[config.mk]
export PLATFORM = asap7
export DESIGN_NAME = sweep_count_ctrl_flat
export DESIGN_NICKNAME = d
export VERILOG_FILES = /design/src/rtl/sweep_count_ctrl_if.sv /design/src/rtl/sweep_count_ctrl.sv /design/src/flat_wrapper.sv
export SDC_FILE = /design/constraint.sdc
export NUM_CORES = 1
export LEC_CHECK = 0
export BUFFER_PORTS_ARGS = -buffer_cell BUFx3_ASAP7_75t_R
export CAP_MARGIN = 30
export CORE_ASPECT_RATIO = 0.9
export CORE_MARGIN = 1
export CORE_UTILIZATION = 32
export CORNER = BC
export CTS_BUF_LIST = BUFx4_ASAP7_75t_R BUFx8_ASAP7_75t_R BUFx16f_ASAP7_75t_R
export CTS_CLUSTER_SIZE = 16
export DETAILED_ROUTE_END_ITERATION = 12
export SLEW_MARGIN = 25
export SYNTH_ARGS = -nofsm -noshare
export SYNTH_HDL_FRONTEND = slang
export SYNTH_SLANG_ARGS = --single-unit
[constraint.sdc]
# times in ps, capacitances in fF
create_clock -name clk -period 330 [get_ports clk]
set_input_delay 0 -clock clk [delete_from_list [all_inputs] [get_ports clk]]
set_output_delay 0 -clock clk [all_outputs]
set_load 3 [all_outputs]
[src/rtl/sweep_count_ctrl_if.sv]
// Control, load-request and status signals of the sweep counter, grouped as one bundle.
interface sweep_count_ctrl_if #(
  parameter int unsigned WIDTH = 8
);
  logic             start;
  logic             stop;
  logic [WIDTH-1:0] lo_bound;
  logic [WIDTH-1:0] hi_bound;
  logic             req0;
  logic             req1;
  logic [WIDTH-1:0] data0;
  logic [WIDTH-1:0] data1;
  logic             grant0;
  logic             grant1;
  logic [WIDTH-1:0] count;
  logic             dir;
  logic             busy;
  logic             wrap_pulse;
  logic             cfg_err;

  modport master (
    output start, stop, lo_bound, hi_bound, req0, req1, data0, data1,
    input  grant0, grant1, count, dir, busy, wrap_pulse, cfg_err
  );

  modport slave (
    input  start, stop, lo_bound, hi_bound, req0, req1, data0, data1,
    output grant0, grant1, count, dir, busy, wrap_pulse, cfg_err
  );
endinterface

[src/rtl/sweep_count_ctrl.sv]
// Up/down sweep counter between programmable bounds with pause/resume and
// round-robin arbitrated count loads from two requesters.
module sweep_count_ctrl #(
  parameter int unsigned WIDTH  = 8,
  parameter int unsigned LO_DEF = 10,
  parameter int unsigned HI_DEF = 98
) (
  input  logic                clk,
  input  logic                rst,
  sweep_count_ctrl_if.slave   bus
);

  localparam logic [1:0] IDLE = 2'd0;
  localparam logic [1:0] UP   = 2'd1;
  localparam logic [1:0] DOWN = 2'd2;
  localparam logic [1:0] HOLD = 2'd3;

  logic [1:0]       state;
  logic [WIDTH-1:0] count_r;
  logic [WIDTH-1:0] lo_r;
  logic [WIDTH-1:0] hi_r;
  logic             dir_r;
  logic             resume_dir;
  logic             rr_ptr;
  logic             wrap_r;
  logic             cfg_r;

  logic             start_ok;
  logic             grant0;
  logic             grant1;
  logic             load;
  logic [WIDTH-1:0] load_raw;
  logic [WIDTH-1:0] load_val;

  // An accepted IDLE start owns the count register, so no grant that cycle.
  always_comb begin
    start_ok = (state == IDLE) && bus.start && (bus.lo_bound < bus.hi_bound);
    grant0   = !rst && !start_ok && bus.req0 && (!bus.req1 || !rr_ptr);
    grant1   = !rst && !start_ok && bus.req1 && (!bus.req0 || rr_ptr);
    load     = grant0 || grant1;
    load_raw = grant1 ? bus.data1 : bus.data0;
    if (load_raw < lo_r)
      load_val = lo_r;
    else if (load_raw > hi_r)
      load_val = hi_r;
    else
      load_val = load_raw;
  end

  always_ff @(posedge clk) begin
    if (rst) begin
      state      <= IDLE;
      count_r    <= WIDTH'(LO_DEF);
      lo_r       <= WIDTH'(LO_DEF);
      hi_r       <= WIDTH'(HI_DEF);
      dir_r      <= 1'b1;
      resume_dir <= 1'b1;
      rr_ptr     <= 1'b0;
      wrap_r     <= 1'b0;
      cfg_r      <= 1'b0;
    end else begin
      wrap_r <= 1'b0;
      cfg_r  <= 1'b0;
      case (state)
        IDLE: begin
          if (bus.start) begin
            if (start_ok) begin
              lo_r    <= bus.lo_bound;
              hi_r    <= bus.hi_bound;
              count_r <= bus.lo_bound;
              dir_r   <= 1'b1;
              state   <= UP;
            end else begin
              cfg_r <= 1'b1;
            end
          end
        end
        UP: begin
          if (bus.stop) begin
            state      <= HOLD;
            resume_dir <= dir_r;
          end else if (!load) begin
            if (count_r == hi_r) begin
              count_r <= hi_r - WIDTH'(1);
              dir_r   <= 1'b0;
              state   <= DOWN;
              wrap_r  <= 1'b1;
            end else begin
              count_r <= count_r + WIDTH'(1);
            end
          end
        end
        DOWN: begin
          if (bus.stop) begin
            state      <= HOLD;
            resume_dir <= dir_r;
          end else if (!load) begin
            if (count_r == lo_r) begin
              count_r <= lo_r + WIDTH'(1);
              dir_r   <= 1'b1;
              state   <= UP;
              wrap_r  <= 1'b1;
            end else begin
              count_r <= count_r - WIDTH'(1);
            end
          end
        end
        HOLD: begin
          if (bus.stop)
            state <= IDLE;
          else if (bus.start)
            state <= resume_dir ? UP : DOWN;
        end
        default: state <= IDLE;
      endcase
      // A granted load overrides any step/reversal computed above.
      if (load) begin
        count_r <= load_val;
        rr_ptr  <= grant0;
      end
    end
  end

  assign bus.grant0     = grant0;
  assign bus.grant1     = grant1;
  assign bus.count      = count_r;
  assign bus.dir        = dir_r;
  assign bus.busy       = (state == UP) || (state == DOWN);
  assign bus.wrap_pulse = wrap_r;
  assign bus.cfg_err    = cfg_r;

endmodule

[src/flat_wrapper.sv]
// flat-port wrapper written by rule: the top's interface ports become plain ports
module sweep_count_ctrl_flat 
#(
  parameter int unsigned WIDTH  = 8,
  parameter int unsigned LO_DEF = 10,
  parameter int unsigned HI_DEF = 98
)
  (clk, rst, bus_start, bus_stop, bus_lo_bound, bus_hi_bound, bus_req0, bus_req1, bus_data0, bus_data1, bus_grant0, bus_grant1, bus_count, bus_dir, bus_busy, bus_wrap_pulse, bus_cfg_err);
  sweep_count_ctrl_if #(.WIDTH(WIDTH)) bus_i ();
  input  logic clk;
  input  logic rst;
  input wire logic [$bits(bus_i.start)-1:0] bus_start;
  input wire logic [$bits(bus_i.stop)-1:0] bus_stop;
  input wire logic [$bits(bus_i.lo_bound)-1:0] bus_lo_bound;
  input wire logic [$bits(bus_i.hi_bound)-1:0] bus_hi_bound;
  input wire logic [$bits(bus_i.req0)-1:0] bus_req0;
  input wire logic [$bits(bus_i.req1)-1:0] bus_req1;
  input wire logic [$bits(bus_i.data0)-1:0] bus_data0;
  input wire logic [$bits(bus_i.data1)-1:0] bus_data1;
  output wire logic [$bits(bus_i.grant0)-1:0] bus_grant0;
  output wire logic [$bits(bus_i.grant1)-1:0] bus_grant1;
  output wire logic [$bits(bus_i.count)-1:0] bus_count;
  output wire logic [$bits(bus_i.dir)-1:0] bus_dir;
  output wire logic [$bits(bus_i.busy)-1:0] bus_busy;
  output wire logic [$bits(bus_i.wrap_pulse)-1:0] bus_wrap_pulse;
  output wire logic [$bits(bus_i.cfg_err)-1:0] bus_cfg_err;
  assign bus_i.start = bus_start;
  assign bus_i.stop = bus_stop;
  assign bus_i.lo_bound = bus_lo_bound;
  assign bus_i.hi_bound = bus_hi_bound;
  assign bus_i.req0 = bus_req0;
  assign bus_i.req1 = bus_req1;
  assign bus_i.data0 = bus_data0;
  assign bus_i.data1 = bus_data1;
  assign bus_grant0 = bus_i.grant0;
  assign bus_grant1 = bus_i.grant1;
  assign bus_count = bus_i.count;
  assign bus_dir = bus_i.dir;
  assign bus_busy = bus_i.busy;
  assign bus_wrap_pulse = bus_i.wrap_pulse;
  assign bus_cfg_err = bus_i.cfg_err;
  sweep_count_ctrl #(.WIDTH(WIDTH), .LO_DEF(LO_DEF), .HI_DEF(HI_DEF)) u_core (.clk(clk), .rst(rst), .bus(bus_i));
endmodule
== Word level (Yosys, flattened, before mapping) ==
Index checks and enable logic that the tools add are counted.

* Magnitude comparators: 3
* Bitwise gates (word level): 2
* Eq/ne operators: 22
* Muxes and demuxes: 40
* $add $sub $neg: 4
* Reduce and logical (&&, ||, !) cells: 26

{| class="wikitable"
|+ Operators by type and width
! operator !! count
|-
| 8-bit two-way mux || 10
|-
| 8-bit one-hot mux with 3 select lines || 1
|-
| 2-bit two-way mux || 11
|-
| 8-bit by 1-bit adder with 8-bit output (second input constant) || 2
|-
| 8-bit equality test || 2
|-
| 8-bit less-than comparator || 2
|-
| 8-bit by 1-bit subtractor with 8-bit output (second input constant) || 2
|-
| 1-bit two-way mux || 15
|-
| 3-bit by 2-bit inequality test with 1-bit output (second input constant) || 5
|-
| 2-bit inequality test (second input constant) || 5
|-
| 3-bit inequality test (second input constant) || 3
|-
| 9-bit AND reduction || 1
|-
| 8-bit greater-than comparator || 1
|-
| 2-bit one-hot mux with 4 select lines || 1
|-
| 1-bit logical AND || 7
|-
| 7-bit AND reduction || 1
|-
| 2-bit by 1-bit inequality test with 1-bit output (second input constant) || 3
|-
| 1-bit logical NOT || 5
|-
| 5-bit AND reduction || 1
|-
| 2-bit equality test (second input constant) || 2
|-
| 1-bit logical OR || 4
|-
| 4-bit nonzero test || 1
|-
| 3-bit by 1-bit inequality test with 1-bit output (second input constant) || 1
|-
| 1-bit one-hot mux with 3 select lines || 1
|-
| 9 further kinds || 10
|}

* Flip-flop bits (word level): 31
* Output and inout port bits: 14
* Word-level logic and storage cells: 106
* Bits of input ports: 38

== Longest topological paths before layout ==
Gate-level depths: netlist of run 1.

* Depth after elaboration: 12
* Gate-level depth with buffers: 15
* Depth with buffers taken out: 13

== Worst setup path before layout of run 1 ==
No wires, ideal clock.

* Path type: register -> register
* From: register u_core.state[0]
* To: register u_core.count_r[6], in the netlist u_core.bus.count[6]
* Setup time: 15.2 ps
* Data required time: 314.8 ps
* Data arrival time: 315.0 ps
* Stages on the path, launching flop included: 16
* Path buffers: 3
* Setup slack: -0.2 ps
* Clock period less this slack: 330.2 ps
* Cells stage by stage: DFFHQNx1 > BUFx4f > AND3x4 > OA21x2 > AOI22x1 > BUFx6f > OA211x2 > AOI21x1 > XNOR2x1 > AND4x1 > AND5x1 > AOI21x1 > BUFx6f > NAND2x1 > OA211x2 > OA211x2

* Longest elaborated chain between the ends: 12
* Elaborated cells on any way between the ends: 25
* Those cells by class: order compare (2); eq/ne (6); mux (5); reduce/logical (12)

{| class="wikitable"
|+ Ends and longest elaborated chain
! element !! line !! source
|-
| start: declaration || sweep_count_ctrl.sv:18 || <nowiki>logic [1:0] state;</nowiki>
|-
| start signal: assignment || sweep_count_ctrl.sv:112 || <nowiki>state <= resume_dir ? UP : DOWN;</nowiki>
|-
| 2-bit logical NOT || sweep_count_ctrl.sv:37, sweep_count_ctrl.sv:64 ||
|-
| 1-bit logical AND (2 in series) || sweep_count_ctrl.sv:37 || <nowiki>start_ok = (state == IDLE) && bus.start && (bus.lo_bound < bus.hi_bound);</nowiki>
|-
| 1-bit logical NOT || sweep_count_ctrl.sv:38, sweep_count_ctrl.sv:39 ||
|-
| 1-bit logical AND || sweep_count_ctrl.sv:38, sweep_count_ctrl.sv:39 ||
|-
| 1-bit logical AND (2 in series) || sweep_count_ctrl.sv:39 || <nowiki>grant1 = !rst && !start_ok && bus.req1 && (!bus.req0 || rr_ptr);</nowiki>
|-
| 8-bit two-way mux || sweep_count_ctrl.sv:41 || <nowiki>load_raw = grant1 ? bus.data1 : bus.data0;</nowiki>
|-
| 8-bit greater-than comparator || sweep_count_ctrl.sv:44 || <nowiki>else if (load_raw > hi_r)</nowiki>
|-
| 8-bit two-way mux || sweep_count_ctrl.sv:44 ||
|-
| 8-bit two-way mux || sweep_count_ctrl.sv:42 || <nowiki>if (load_raw < lo_r)</nowiki>
|-
| 8-bit two-way mux || sweep_count_ctrl.sv:117 || <nowiki>if (load) begin</nowiki>
|-
| end signal: assignment || sweep_count_ctrl.sv:53 || <nowiki>count_r <= WIDTH'(LO_DEF);</nowiki>
|-
| end signal: assignment || sweep_count_ctrl.sv:70 || <nowiki>count_r <= bus.lo_bound;</nowiki>
|-
| end signal: assignment || sweep_count_ctrl.sv:118 || <nowiki>count_r <= load_val;</nowiki>
|-
| end: declaration || sweep_count_ctrl.sv:19 || <nowiki>logic [WIDTH-1:0] count_r;</nowiki>
|}

Several ways; a longest one is shown, not always the timed one.
A chain may end at the register's enable or synchronous reset.

== Worst setup path after layout of run 1 ==
Same ends and word-level chain as after synthesis.

==> metrics.md, run 1 <==
| Metric | Value |
|---|---|
| Yosys top cell area share | a little under a fifth |
| Mapped Area | 48.8 um^2 |
| Design Area, Final | 59.6 um^2 |
| Status | completed |
| Hold Vio Cnt, Final | 0 |
| Placer Congestion | 0.554 |
| WL final | ~1300 um |
| Io pins | 52 |
| Register area share after synthesis | 18.5% |
| Vias in the first global route | 3733 |
| Flop2flop setup slack | 9 ps |
| Worst setup EP type | register |
| Clk buf depth | 2 |
| Crit start category | register |
| Async set-or-reset flop fraction in the synthesized netlist | 0% |
| Vias per inst | 6.90 |
| Nets@finish | 548 |
| DRT iter0 DRCs | 124 |
| Number of diodes | 0 |
| Largest net degree at the start of global routing | 31 |
| Die X | 15.0 um |
| Slew headroom | about 77% |
| Vias | around 4100 |
| Pwr/cell area | 16700 nW/um^2 |
| Cell Chain, Critical Path | AND3x4 -> OA21x2 -> AOI22x1 -> BUFx6f -> OA211x2 -> AO21x2 -> AOI22x1 -> AND4x1 -> AND5x1 -> AOI21x1 -> BUFx3 -> NAND2x1 -> OA211x2 -> OA211x2 |
| Maxcap violations | 0 |
| Setup WS pre-CTS | -7.94 ps |
| Yosys reg bits | 31 |
| CP startpoint | u_core.state[0]$_SDFFE_PP0P_ |
| Full die area | just over 200 um^2 |
| H-tree levels | 2 |
| Initial Util | about 32% |
| Cell count after synthesis | 414 |
| Yosys warns | 1 |
| Post-synth top cells | 43 x AO21x1, 38 x OA211x2, 35 x NAND2x1 |
| Setup ws final | about 9.4 ps |
| Most frequent cell after synthesis | AO21x1 |
| Chip height | 13.7 um |
| Syn nets | 452 |
| Layout cell share with drive strength beyond 1 | 54.3% |
| First-pass detailed-route iteration total | 4 |
| Overflow after GRT | 0 |
| Distinct cells, synth | 42 |
| Worst-margin pin slew | 74.0 ps |
| Crit-path slowest cell | DFFHQNx1 |
| Syn_area_per_cell | 0.118 um^2 |
| Hold Crit Class | in2reg |
| IR drop worst, VDD | 0.00451 V |
| IO buf count | 51 |
| Pins Over Slew Limit | 0 |
| Critical Path AT | 354 ps |
| Final HPWL DP | 1000 um |
| Fmax | 3.12 GHz |
| Clock Pin Slew Worst Setup and Hold Paths | 15 ps |
| Cts bufs inserted | 5 |
| Worst-Skew Late Latency | about 41 ps |
| Setup TNS after final layout | 0 ps |
| Top cell by count, worst path | OA211x2 |
| # setup viols final | 0 |
| Top post-synthesis cells by area | DFFHQNx1 19%, XNOR2x2 11%, OA211x2 9.1%, AO21x1 7.7%, NAND2x1 6.3% |
| Remaining antenna violation count after routing | 0 |
| Area post-placement | 55.8 um^2 |
| CORE AREA | 150 um^2 |
| DRC Markers | 0 |
| Total GRT Usage | 7.52% |
| Clock Sinks | 31 |
| Worst Min Path Start | bus_hi_bound[1] |
| Final std cells w/o fill | 596 |
| Crit-path max FO | 10 |
| Crit path largest cell delay | roughly 42 ps |
| Avg WL per Cell | around 2.1 um |
| Total power | 998 uW |
| First-pass GRT wire length | slightly below 2000 um |
| FF-to-FF Start | u_core.state[0]$_SDFFE_PP0P_ |
| Hold_ws | ~2.0 ps |
| Post-Route Skew | between 2 and 2.5 ps |
| Req. time, crit path | approximately 360 ps |
| Top cell type by total area after synthesis | DFFHQNx1 |
| Critical path type | reg2reg |
| Fin crit period | 321 ps |
| Fillcell total | 787 |
| Synth-to-layout area growth | 22.2% |
| Ys flop type | DFFHQNx1 |
| Leakage power | 41.3 nW |
| Tcrit/Tclk final | 97.2% |
| CTS tree | built |
| Final Core Density | 39.6% |
| Cells after DPL | 550 |
| Clock Tree Root | BUFx4 |
| Placement Rows | 43 |
## layout make-up
cell class / instances / area (um^2) / area share (%)
inverters: 33 / 1.46 / 2.45
clock inverters: 1 / 0.0583 / 0.0979
well taps: 86 / 2.51 / 4.21
clock buffers: 6 / 0.685 / 1.15
repair buffers: 127 / 10.8 / 18.1
flip-flops and latches: 31 / 9.04 / 15.2
multi-input cells: 312 / 35.1 / 58.9
## critical path: cells and delay by family (launching register included)
family,cells,cell delay (ps)
AND/OR/NAND/NOR,4,89
buffers and inverters,2,39
flip-flops,1,42
AO/OA/AOI/OAI,8,139
## state kept, by name, indices dropped and copies added, names as in the netlist
register,cells
u_core.bus.cfg_err,1
u_core.bus.count,8
u_core.bus.dir,1
u_core.bus.wrap_pulse,1
u_core.hi_r,8
u_core.lo_r,8
u_core.resume_dir,1
u_core.rr_ptr,1
u_core.state,2
## layout by cell type (no fill, tap or decap), types with 11 or more instances in the layout
cell      count
AND2x2       15
AND3x1       18
AO21x1       41
BUFx2        36
BUFx3        88
DFFHQNx1     31
INVx1        32
NAND2x1      34
OA211x2      38
OAI21x1      11
OR2x2        13
OR3x1        15
XNOR2x2      33
XOR2x2       11
## routing by layer
metal	track usage [%]	routed length (um)	vias up
M2	18.6	540	2218
M5	1.71	30	0
M7	0	0	-
M1	-	-	1653
M3	14.2	588	208
M4	2.12	118	32
M6	0	0	0
## kinds of logic (layout without fill, tap and decap cells)
family	Yosys count	after routing	synth area share [%]
buf+inv	71	167	9.72
simple gates	122	122	22.7
fa+ha+maj	2	2	0.538
xor+xnor	46	46	15.2
flops	31	31	18.5
compound gates	142	142	33.3
## where the power goes
part	leakage, nW	switching (mW)	internal, mW
Sequential	4.73	0.0307	0.190
Clock	0.565	0.0515	0.0508
Combinational	36.0	0.306	0.368
## worst paths after layout
check	to	depth (start not counted)
setup / recovery	u_core.bus.count[6]$_SDFFE_PP0P_	14
hold / removal	u_core.hi_r[1]$_SDFFE_PP1P_	4
setup reg to reg	u_core.bus.count[6]$_SDFFE_PP0P_	14
hold reg to reg	u_core.bus.dir$_SDFFE_PP1P_	2
## timing repair
action | CTS | global route
setup endpoints to repair | 4 | 7
hold buffers | 36 | 0
gates resized for setup | 0 | 3
setup buffers | 2 | 1
endpoints found under the hold margin | 25 | 0
Power figures use the tool's default switching activity.
==> inputs of run 2 (changes only) <==
- ABC_AREA: default -> 1
==> run 2 against run 1 <==
Compared with the run above:
- register-to-register slack hardly changed
- via count is 36% higher
- routed wire length is 34% higher
- fmax is 0.25% lower
- first-iteration DRC count is 48% lower
- flip-flop and latch count stayed put
- largest power group unchanged
- core utilization is 0.69 points lower
- largest cell class unchanged
==> metrics.md, run 2 <==
| Metric | Value |
|---|---|
| IO buf count | 51 (unchanged) |
| Leakage power | 49.6 nW (was 41.3 nW) |
| Yosys top cell area share | 13.8% (was 18.5%) |
| Crit-path max FO | 5 (was 10) |
| First-pass GRT wire length | 2650 um (was 1980 um) |
| Tcrit/Tclk final | 97.4% (was 97.2%) |
| Clock Pin Slew Worst Setup and Hold Paths | 17 ps (was 15 ps) |
| Sequential share of power | 19.0% (was 22.2%) |
| CORE AREA | 199 um^2 (was 150 um^2) |
| Status | completed (unchanged) |
| Worst setup EP type | register (unchanged) |
| Vias per inst | 6.97 (was 6.90) |
| Yosys reg bits | 31 (unchanged) |
| Req. time, crit path | 369 ps (was 363 ps) |
| Vias | 5584 (was 4111) |
| Syn_area_per_cell | 0.110 um^2 (was 0.118 um^2) |
| Compound-Gate Fraction of Synth Area | 35.0% (was 33.3%) |
| Overflow after GRT | 0 (unchanged) |
| Most frequent cell after synthesis | INVx1 (was AO21x1) |
| Ys flop type | DFFHQNx1 (unchanged) |
| Post-synth top cells | 89 x INVx1, 55 x AOI21x1, 54 x NOR2x1 (was 43 x AO21x1, 38 x OA211x2, 35 x NAND2x1) |
| Cell Chain, Critical Path | AND2x2 -> NAND2x2 -> AOI21x1 -> OAI21x1 -> OAI21x1 -> BUFx3 -> OAI21x1 -> NAND2x2 -> XOR2x1 -> NOR2x1 -> AO21x2 -> AOI22x1 -> BUFx3 -> AOI21x1 -> OAI21x1 -> AOI21x1 (was AND3x4 -> OA21x2 -> AOI22x1 -> BUFx6f -> OA211x2 -> AO21x2 -> AOI22x1 -> AND4x1 -> AND5x1 -> AOI21x1 -> BUFx3 -> NAND2x1 -> OA211x2 -> OA211x2) |
| M4 wire len | 160 um (was 118 um) |
| Internal power | 774 uW (was 609 uW) |
| Gate power share | 72.1% (was 67.6%) |
| Worst-margin pin slew | 58.5 ps (was 74.0 ps) |
| Most frequent cells in the layout | 89 x INVx1, 86 x BUFx3, 55 x AOI21x1, 54 x NOR2x1, 51 x AO21x1 (was 88 x BUFx3, 41 x AO21x1, 38 x OA211x2, 36 x BUFx2, 34 x NAND2x1) |
| Final HPWL DP | 1420 um (was 1000 um) |
| Top post-synthesis cells by area | DFFHQNx1 14%, AOI21x1 9.8%, OAI21x1 8.6%, NOR2x1 7.2%, AO21x1 6.8% (was DFFHQNx1 19%, XNOR2x2 11%, OA211x2 9.1%, AO21x1 7.7%, NAND2x1 6.3%) |
| Hold_ws | 0.719 ps (was 2.01 ps) |
| Distinct cells, synth | 39 (was 42) |
| Crit-path slowest cell | DFFHQNx1 (unchanged) |
| Adder-Cell Fraction of Synth Area | 0% (was 0.538%) |
| Placement Rows | 49 (was 43) |
| Hold Vio Cnt, Final | 0 (unchanged) |
| Vias in the first global route | 5155 (was 3733) |
| Chip height | 15.6 um (was 13.7 um) |
| Mapped Area | 65.5 um^2 (was 48.8 um^2) |
| Critical Path AT | 361 ps (was 354 ps) |
| Register area share after synthesis | 13.8% (was 18.5%) |
| Clock Sinks | 31 (unchanged) |
| XOR/XNOR share of the synthesized area | 8.47% (was 15.2%) |
| Design Area, Final | 77.3 um^2 (was 59.6 um^2) |
| IR drop worst, VDD | 0.00432 V (was 0.00451 V) |
| Clk network pwr share | 8.9% (was 10.3%) |
| Area post-placement | 72.2 um^2 (was 55.8 um^2) |
| CTS tree | built (unchanged) |
| M3 Wirelength | 804 um (was 588 um) |
| Nets@finish | 740 (was 548) |
| Fin crit period | 321 ps (about the same) |
| Most common cell after layout, fill and taps aside | INVx1 (was BUFx3) |
| H-tree levels | 2 (unchanged) |
| Slew headroom | 81.7% (was 76.9%) |
| Pwr/cell area | 18700 nW/um^2 (was 16700 nW/um^2) |
| WL M2 | 718 um (was 540 um) |
| Placer Congestion | 0.640 (was 0.554) |
| Die X | 17.1 um (was 15.0 um) |
| Cell count after synthesis | 594 (was 414) |
| Yosys warns | 1 (unchanged) |
| DRC Markers | 0 (unchanged) |
| Clk buf depth | 2 (unchanged) |
| Cts bufs inserted | 5 (unchanged) |
| Largest family of logic cells by synthesized area | compound AO/OA/AOI/OAI gates (unchanged) |
| Critical path type | reg2reg (unchanged) |
| Fmax | 3.11 GHz (was 3.12 GHz) |
| Initial Util | 33.0% (was 32.4%) |
| Avg WL per Cell | 2.14 um (about the same) |
| Pins Over Slew Limit | 0 (unchanged) |
| Fillcell total | 1015 (was 787) |
| DRT iter0 DRCs | 65 (was 124) |
| Full die area | 266 um^2 (was 206 um^2) |
| Sw Ratio | 46.4% (was 38.9%) |
| Maxcap violations | 0 (unchanged) |
| Crit-path leading delay family | compound AO/OA/AOI/OAI gates (unchanged) |
| Largest net degree at the start of global routing | 17 (was 31) |
| Total GRT Usage | 7.89% (was 7.52%) |
| Post-Route Skew | 2.71 ps (was 2.28 ps) |
| Synth-to-layout area growth | 18.1% (was 22.2%) |
| Syn nets | 632 (was 452) |
| Crit start category | register (unchanged) |
| Number of diodes | 0 (unchanged) |
| Worst-Skew Late Latency | 42 ps (was 41 ps) |
| Simple-Gate Fraction of Synth Area | 31.4% (was 22.7%) |
| First-pass detailed-route iteration total | 4 (unchanged) |
| Hold Crit Class | in2reg (unchanged) |
| Layout cell share with drive strength beyond 1 | 37.6% (was 54.3%) |
| Top cell type by total area after synthesis | DFFHQNx1 (unchanged) |
| Top cell by count, worst path | OAI21x1 (was OA211x2) |
| Crit path largest cell delay | 43 ps (was 42 ps) |
| # setup viols final | 0 (unchanged) |
| RSZ-0062 raised after global routing | no |
| P_sw | 671 uW (was 388 uW) |
| Final Core Density | 38.9% (was 39.6%) |
| WL final | 1710 um (was 1280 um) |
| WP buf/inv | 2 (unchanged) |
| Clock Tree Root | BUFx4 (unchanged) |
| Async set-or-reset flop fraction in the synthesized netlist | 0% (unchanged) |
| Remaining antenna violation count after routing | 0 (unchanged) |
| Io pins | 52 (unchanged) |
-- run 2: changes by cell type after synthesis, sizes merged, moves of 16 or more --
cell,change
NOR2,+49
XNOR2,-28
INV,+59
OA211,-30
OAI21,+37
AOI21,+48
OA21,+32
NAND2,+23
XOR2,+16
NAND3,+23
-- run 2: power groups by stage --
stage | clock, mW | sequential, mW | combinational [mW]
3_5_place_dp | 0 | 0.280 | 0.999
5_1_grt | 0.132 | 0.278 | 1.08
6_report | 0.128 | 0.275 | 1.04
4_1_cts | 0.128 | 0.274 | 1.02
3_3_place_gp | 0 | 0.280 | 0.994
2_1_floorplan | 0 | 0.242 | 0.876
-- run 2: metal layers --
| layer | GRT usage, % | part of all wire, % |
|---|---|---|
| M5 | 1.11 | 1.7 |
| M6 | 0 | 0 |
| M7 | 0 | 0 |
| M4 | 2.35 | 9.3 |
| M3 | 15.3 | 47 |
| M2 | 19.4 | 42 |
-- run 2: what timing repair did --
action | 4_1_cts | 5_1_grt
setup buffers | 0 | 7
hold buffers | 45 | 0
setup endpoints to repair | 0 | 8
gates resized for setup | 0 | 3
hold endpoints to repair | 27 | 0
-- run 2: through the flow --
stage          TNS, ps  setup slack (ps)  total power, mW  cells
4_1_cts              0              3.94             1.42    794
3_3_place_gp         0              1.36             1.27    741
2_1_floorplan        0              24.6             1.12    594
3_5_place_dp    -0.913            -0.913             1.28    741
6_report             0              8.60             1.45    801
5_1_grt              0           0.00819             1.49    801
-- run 2: cell families after synthesis --
| kind of cell | after synthesis |
|---|---|
| xor+xnor | 34 |
| buf+inv | 124 |
| simple gates | 192 |
| flops | 31 |
| compound gates | 213 |
-- run 2: final cells by class --
cell class / instances / area, um^2 / area share, %
clock inverters: 1 / 0.0583 / 0.0755
multi-input cells: 439 / 49.2 / 63.7
clock buffers: 7 / 0.933 / 1.21
repair buffers: 133 / 11.1 / 14.4
well taps: 98 / 2.86 / 3.70
inverters: 92 / 4.08 / 5.28
flip-flops and latches: 31 / 9.04 / 11.7
-- run 2: worst paths after layout --
| kind | slack [ps] | cells past startpoint | start | to |
|---|---|---|---|---|
| worst max-delay path | 9 | 16 | u_core.state[1]$_SDFFE_PP0P_ | u_core.bus.count[6]$_SDFFE_PP0P_ |
| worst min-delay path | 0.7 | 4 | bus_hi_bound[4] | u_core.hi_r[4]$_SDFFE_PP0P_ |
| worst max register to register | 9 | 16 | u_core.state[1]$_SDFFE_PP0P_ | u_core.bus.count[6]$_SDFFE_PP0P_ |
| worst min register to register | 47 | 2 | u_core.rr_ptr$_SDFFE_PP0P_ | u_core.rr_ptr$_SDFFE_PP0P_ |
-- run 2: worst min-delay path, cell delays in order --
cell	delay [ps]
BUFx2	11
BUFx3	14
BUFx2	14
OA21x2	16
